`src/rtl/main_control_fsm.sv`:
```
// Multi-cycle main control FSM for the RV32 subset datapath (R-type, lw, sw, beq).
// Optional INSTR_COUNT_EN adds a retired-instruction counter output.
module main_control_fsm #(
  parameter int MEM_TIMEOUT = 16
) (
  input  logic       clk,
  input  logic       reset,
  input  logic       run,
  input  logic [6:0] opcode,
  input  logic       zero,
  input  logic       mem_ready,
  output logic [1:0] aluOp,
  output logic       aluSrcA,
  output logic [1:0] aluSrcB,
  output logic       memRead,
  output logic       memWrite,
  output logic       iorD,
  output logic       irWrite,
  output logic       pcWrite,
  output logic       pcSrc,
  output logic       regWrite,
  output logic       memToReg,
  output logic       trap,
  output logic [3:0] state_o
`ifdef INSTR_COUNT_EN
  ,
  output logic [31:0] instr_count
`endif
);

  localparam int CW = (MEM_TIMEOUT > 2) ? $clog2(MEM_TIMEOUT) : 1;
  localparam logic [CW-1:0] WAIT_LIMIT = CW'(MEM_TIMEOUT - 1);

  localparam logic [6:0] OP_R   = 7'b0110011;
  localparam logic [6:0] OP_LW  = 7'b0000011;
  localparam logic [6:0] OP_SW  = 7'b0100011;
  localparam logic [6:0] OP_BEQ = 7'b1100011;

  typedef enum logic [3:0] {
    IDLE   = 4'd0,
    FETCH  = 4'd1,
    DECODE = 4'd2,
    EXR    = 4'd3,
    ADDR   = 4'd4,
    BEQ    = 4'd5,
    MRD    = 4'd6,
    MWR    = 4'd7,
    WBR    = 4'd8,
    WBL    = 4'd9,
    TRAP   = 4'd15
  } state_t;

  state_t        state, state_next;
  logic [CW-1:0] wait_cnt;
  logic          mem_wait;
  logic          timeout;
  logic          instr_done;

  assign mem_wait = (state == FETCH) || (state == MRD) || (state == MWR);
  assign timeout  = (wait_cnt == WAIT_LIMIT) && !mem_ready;
  assign state_o  = state;

  always_ff @(posedge clk or posedge reset) begin
    if (reset) state <= IDLE;
    else       state <= state_next;
  end

  // Counter restarts whenever a new state is entered, so back-to-back
  // memory states each get a full wait budget.
  always_ff @(posedge clk or posedge reset) begin
    if (reset)                       wait_cnt <= '0;
    else if (state_next != state)    wait_cnt <= '0;
    else if (mem_wait && !mem_ready) wait_cnt <= wait_cnt + 1'b1;
  end

  always_comb begin
    state_next = state;
    instr_done = 1'b0;
    aluOp      = 2'b00;
    aluSrcA    = 1'b0;
    aluSrcB    = 2'b00;
    memRead    = 1'b0;
    memWrite   = 1'b0;
    iorD       = 1'b0;
    irWrite    = 1'b0;
    pcWrite    = 1'b0;
    pcSrc      = 1'b0;
    regWrite   = 1'b0;
    memToReg   = 1'b0;
    trap       = 1'b0;

    case (state)
      IDLE: begin
        if (run) state_next = FETCH;
      end
      FETCH: begin
        memRead = 1'b1;
        aluSrcB = 2'b01;
        if (mem_ready) begin
          irWrite    = 1'b1;
          pcWrite    = 1'b1;
          state_next = DECODE;
        end else if (timeout) begin
          state_next = TRAP;
        end
      end
      DECODE: begin
        aluSrcB = 2'b10;
        case (opcode)
          OP_R:         state_next = EXR;
          OP_LW, OP_SW: state_next = ADDR;
          OP_BEQ:       state_next = BEQ;
          default:      state_next = TRAP;
        endcase
      end
      EXR: begin
        aluSrcA    = 1'b1;
        aluOp      = 2'b10;
        state_next = WBR;
      end
      ADDR: begin
        aluSrcA    = 1'b1;
        aluSrcB    = 2'b10;
        state_next = (opcode == OP_SW) ? MWR : MRD;
      end
      BEQ: begin
        aluSrcA    = 1'b1;
        aluOp      = 2'b01;
        pcSrc      = 1'b1;
        pcWrite    = zero;
        instr_done = 1'b1;
      end
      MRD: begin
        memRead = 1'b1;
        iorD    = 1'b1;
        if (mem_ready)    state_next = WBL;
        else if (timeout) state_next = TRAP;
      end
      MWR: begin
        memWrite = 1'b1;
        iorD     = 1'b1;
        if (mem_ready)    instr_done = 1'b1;
        else if (timeout) state_next = TRAP;
      end
      WBR: begin
        regWrite   = 1'b1;
        instr_done = 1'b1;
      end
      WBL: begin
        regWrite   = 1'b1;
        memToReg   = 1'b1;
        instr_done = 1'b1;
      end
      TRAP: begin
        trap = 1'b1;
      end
      // Unused encodings are treated as a fault rather than silently recovered.
      default: state_next = TRAP;
    endcase

    if (instr_done) state_next = run ? FETCH : IDLE;
  end

`ifdef INSTR_COUNT_EN
  always_ff @(posedge clk or posedge reset) begin
    if (reset)           instr_count <= '0;
    else if (instr_done) instr_count <= instr_count + 32'd1;
  end
`endif

endmodule
```
`config.mk`:
```
export PLATFORM = ihp-sg13g2
export DESIGN_NAME = main_control_fsm
export DESIGN_NICKNAME = d
export VERILOG_FILES = /design/src/rtl/main_control_fsm.sv
export SDC_FILE = /design/constraint.sdc
export NUM_CORES = 1
export LEC_CHECK = 0
export BUFFER_PORTS_ARGS = -buffer_cell sg13g2_buf_2
export CAP_MARGIN = 25
export CELL_PAD_IN_SITES_DETAIL_PLACEMENT = 0
export CELL_PAD_IN_SITES_GLOBAL_PLACEMENT = 2
export CORE_ASPECT_RATIO = 0.7
export CORE_MARGIN = 20
export CORE_UTILIZATION = 30
export CTS_BUF_LIST = sg13g2_buf_8
export DETAILED_ROUTE_END_ITERATION = 12
export PLACE_DENSITY_LB_ADDON = 0.1
export SETUP_SLACK_MARGIN = 0.5
export SLEW_MARGIN = 20
export SYNTH_ARGS = -nofsm -noshare
export SYNTH_HDL_FRONTEND = slang
export SYNTH_SLANG_ARGS = --single-unit
```
`constraint.sdc`:
```
create_clock -name clk -period 1.3 [get_ports clk]
set_input_delay 0.26 -clock clk [delete_from_list [all_inputs] [get_ports clk]]
set_output_delay 0.26 -clock clk [all_outputs]
set_load 0.02 [all_outputs]
```
# --- Yosys cells after proc, flatten, opt, wreduce, memory -nomap -nowiden ---
# Cells that the tools add are included.
classes:
  addsub: 1
  eq_ne: 16
  muxes: 26
  n_reduce_logical: 15
op_table:
  columns: ["op", "count"]
  rows:
  - ["2-to-1 mux 4 bit", 8]
  - ["case mux 4 bit (8 select lines)", 1]
  - ["== test 4 x 3 -> 1 bit (second input constant)", 4]
  - ["== test 4 bit (second input constant)", 4]
  - ["== test 7 x 6 -> 1 bit (second input constant)", 2]
  - ["2-to-1 mux 1 bit", 12]
  - ["case mux 4 bit (3 select lines)", 1]
  - ["OR reduction 2 bit", 5]
  - ["== test 4 x 2 -> 1 bit (second input constant)", 2]
  - ["case mux 2 bit (2 select lines)", 2]
  - ["== test 7 x 2 -> 1 bit (second input constant)", 1]
  - ["== test 7 bit (second input constant)", 1]
  - ["OR reduction 3 bit", 2]
  - ["adder 4 x 1 -> 4 bit (second input constant)", 1]
  - ["== test 4 x 1 -> 1 bit (second input constant)", 1]
  - ["logical NOT 4 bit", 1]
  - ["!= test 4 bit", 1]
  - ["case mux 1 bit (2 select lines)", 2]
  - ["OR reduction 4 bit", 1]
  - ["logical AND 1 bit", 2]
  - ["logical OR 1 bit", 2]
  - ["nonzero test 2 bit", 1]
  - ["logical NOT 1 bit", 1]
word_totals:
  register_bits: 8
  in_bits: 12
  out_inout_bits: 18
  wordCells: 60

# --- Depth between registers and ports, before layout ---
depth:
  ltp_word: 8
  depth_mapped: 8
  depth_no_buf: 6

# --- Worst setup path after synthesis ---
# No wires, ideal clock.
synth_path:
  kind: "register -> output"
  startpoint: "register state[0], in the netlist state_o[0]"
  endpoint: "output port pcWrite"
  arrival_time_ns: 1.033
  required_ns: 1.040
  path_slack_ns: 0.007
  path_stages_with_launch: 7
  n_path_buf: 2
  cell_sequence: "dfrbpq_1 buf_16 buf_16 nor2b_2 and2_1 and2_1 a21o_1"
synth_via:
  elab_chain_cells: 2
  word_cells_on_any_way: 3
  classes_between: "2 x eq/ne; 1 x mux"
synth_lines:
  columns: ["element", "line_no", "text"]
  rows:
  - ["from (decl)", "53", "state_t state, state_next;"]
  - ["from (signal assigned)", "65", "else state <= state_next;"]
  - ["== test 4 x 3 -> 1 bit / == test 4 x 1 -> 1 bit (equally long branches)", "92", "case (state)"]
  - ["case mux 1 bit (2 select lines) *", "92", null]
  - ["to (decl)", "19", "output logic pcWrite,"]
# Mark *: on every way between the ends. The rest lies on a longest branch, timed or not.

# --- Final worst setup path ---
# Same ends and word-level chain as after synthesis.

==> results.json <==
{
  "status": "finished clean",
  "drv_fanout": 0,
  "fin_worst_skew_ns": 0.000988,
  "cts_buffer_depth": 2,
  "cts_buffers": 3,
  "first_iter_violations": 102,
  "leakagePower_nw": 181,
  "htree_levels": 1,
  "crit_path_end_kind": "output pin",
  "setup_tns_ns": 0,
  "cp_slowest_stage_delay_ns": 0.22,
  "grt_overflow_total": 0,
  "dp_cells": 180,
  "report.final.slew_viol_count": 0,
  "first_pass_iters": 4,
  "gr-max-usage-layer": "Metal2",
  "period_share": 0.939,
  "ios": 30,
  "finalHoldViolations": 0,
  "grt_pass1_vias": 1293,
  "start_kind": "register",
  "relSlewSlack": 0.910,
  "finalSetupViolCount": 0,
  "wire_per_inst_um": 23.6,
  "placed_cell_area_um2": 2060,
  "nWellTaps": 0,
  "use_metal3": 0.0822,
  "ys_seq_area_frac": 0.222,
  "final_util": 0.547,
  "cts_tree": "done",
  "grt_pass1_wl_um": 8470,
  "rsz0062_at_grt": "true",
  "gr-usage-metal2": 0.145,
  "holdWs_ns": 0.361,
  "fp.dieW_um": 132,
  "final_common_cell": "buf_1",
  "total_power_uw": 597,
  "gp_congestion": 0.472,
  "drc_errors": 0,
  "clk_latency_ns": 0.12,
  "cts_root_buffer": "buf_8",
  "die-area_um2": 13700,
  "crit_slowest_cell": "dfrbpq_2",
  "grt_use_total": 0.0547,
  "drv_cap": 0,
  "cp.required_ns": 1.04,
  "hold_class": "reg2reg",
  "coreArea_um2": 5520,
  "finalWirelength_um": 5600,
  "grt_max_degree": 9,
  "synthCells": 138,
  "finalNonFillerCells": 237,
  "synth.distinct_cells": 34,
  "tightestPinTransition_ns": 0.225,
  "synth_fp_nets": 150,
  "viasPerCell": 5.43,
  "area_growth_pct": 70.8,
  "worst_slack_ns": 0.0792,
  "crit_type": "reg2out",
  "layout_common_cells": "buf_1 (43), buf_2 (37), buf_8 (27)",
  "path_cells": "buf_8 > nor2b_2 > and2_2 > and2_2 > a21o_1 > buf_8",
  "cp.arrival_ns": 0.96,
  "syn_avg_cell_area_um2": 12.8,
  "ant_nets": 0,
  "critPathBufInv": 2,
  "synth-seq-cells": 8,
  "port_buffers": 29,
  "die_y_um": 104,
  "yosysWarningCount": 1,
  "initial_core_util": 0.320,
  "ir_drop_uv": 3420,
  "clkSinkCount": 8,
  "powerDensity_nw_per_um2": 198,
  "fmax_mhz": 819,
  "rows": 16,
  "hpwl_um": 3910,
  "critPathTopFamily": "simple AND/OR/NAND/NOR gates",
  "fin_area_um2": 3020,
  "num_vias": 1287,
  "antenna_found_initial": 0,
  "antennaDiodeCount": 0,
  "use_metal4": 0,
  "period_needed_ns": 1.22,
  "hold_buffers": 0,
  "drive_gt1_frac": 0.464,
  "netlist_area_um2": 1770,
  "synth_ff_type": "dfrbpq_1",
  "clkTransAtPathRegs_ns": 0.02,
  "dp_slack_ns": 0.0112,
  "cp_max_fo": 6,
  "nets": 250
}
==> worst paths after layout <==
kind,start,end,slack [ns],depth (start not counted)
worst max-delay path,state_o[0],pcWrite,0.08,6
worst min-delay path,wait_cnt[3],wait_cnt[3],0.36,2
worst max register to register,state_o[0],wait_cnt[2],0.12,8
worst min register to register,wait_cnt[3],wait_cnt[3],0.36,2
max in group asynchronous,reset,state_o[0],0.75,2
min in group asynchronous,reset,wait_cnt[3],0.53,2
==> logic make-up after synthesis <==
kind of cell	count (synthesis)	synth area share
and+or+nand+nor	72	0.380
xor gates and xnor gates	5	0.0411
DFF	8	0.222
buffers and inverters	17	0.151
AOI/OAI and AO/OA	36	0.206
==> worst reg2reg max path: cells and delay by family, from the launching register on <==
family | cells | stage delay, ns
flops | 1 | 0.22
simple gates | 2 | 0.18
buf+inv | 2 | 0.23
compound gates | 4 | 0.43
==> registers in the layout, summed over array words and instances, names as in the netlist <==
signal    cells
state_o       4
wait_cnt      4
==> synth_stat cells, drive strengths merged (2+ instances only) <==
library cell | instances | area share
nor2 | 19 | 0.082
nor4 | 3 | 0.031
xor2 | 3 | 0.025
or2 | 5 | 0.026
inv | 7 | 0.022
a21oi | 16 | 0.082
a22oi | 2 | 0.012
nand2 | 13 | 0.055
nand2b | 8 | 0.044
nand4 | 2 | 0.012
o21ai | 10 | 0.051
xnor2 | 2 | 0.016
nor2b | 5 | 0.028
a21o | 5 | 0.036
buf | 10 | 0.13
nor3 | 4 | 0.025
dfrbpq | 8 | 0.22
nand3 | 4 | 0.021
and2 | 5 | 0.026
a221oi | 3 | 0.025
==> routing by layer <==
metal,routed length (um),up-vias
Metal1,-,675
Metal2,3120,578
Metal3,2270,34
Metal4,200,0
Metal5,0,-
==> power breakdown <==
part	total (mW)	internal, mW	switching (mW)
combinational	0.0402	0.0185	0.0216
sequential	0.317	0.317	0.000203
clock	0.239	0.172	0.0673
==> timing repair <==
item | in CTS | in global routing
hold endpoints to repair | 0 | 0
setup buffers | 41 | 12
gates resized for setup | 49 | 21
endpoints found under the setup margin | 25 | 25
pin swaps | 19 | 17
==> cell type report <==
class                   instances  area, um^2
clock inverters                 1        5.44
fillers                       338        2500
repair buffers                105        1260
multi-input cells             113        1230
clock buffers                   3        70.8
inverters                       7        50.8
flip-flops and latches          8         405
Power figures use the tool's default switching activity.
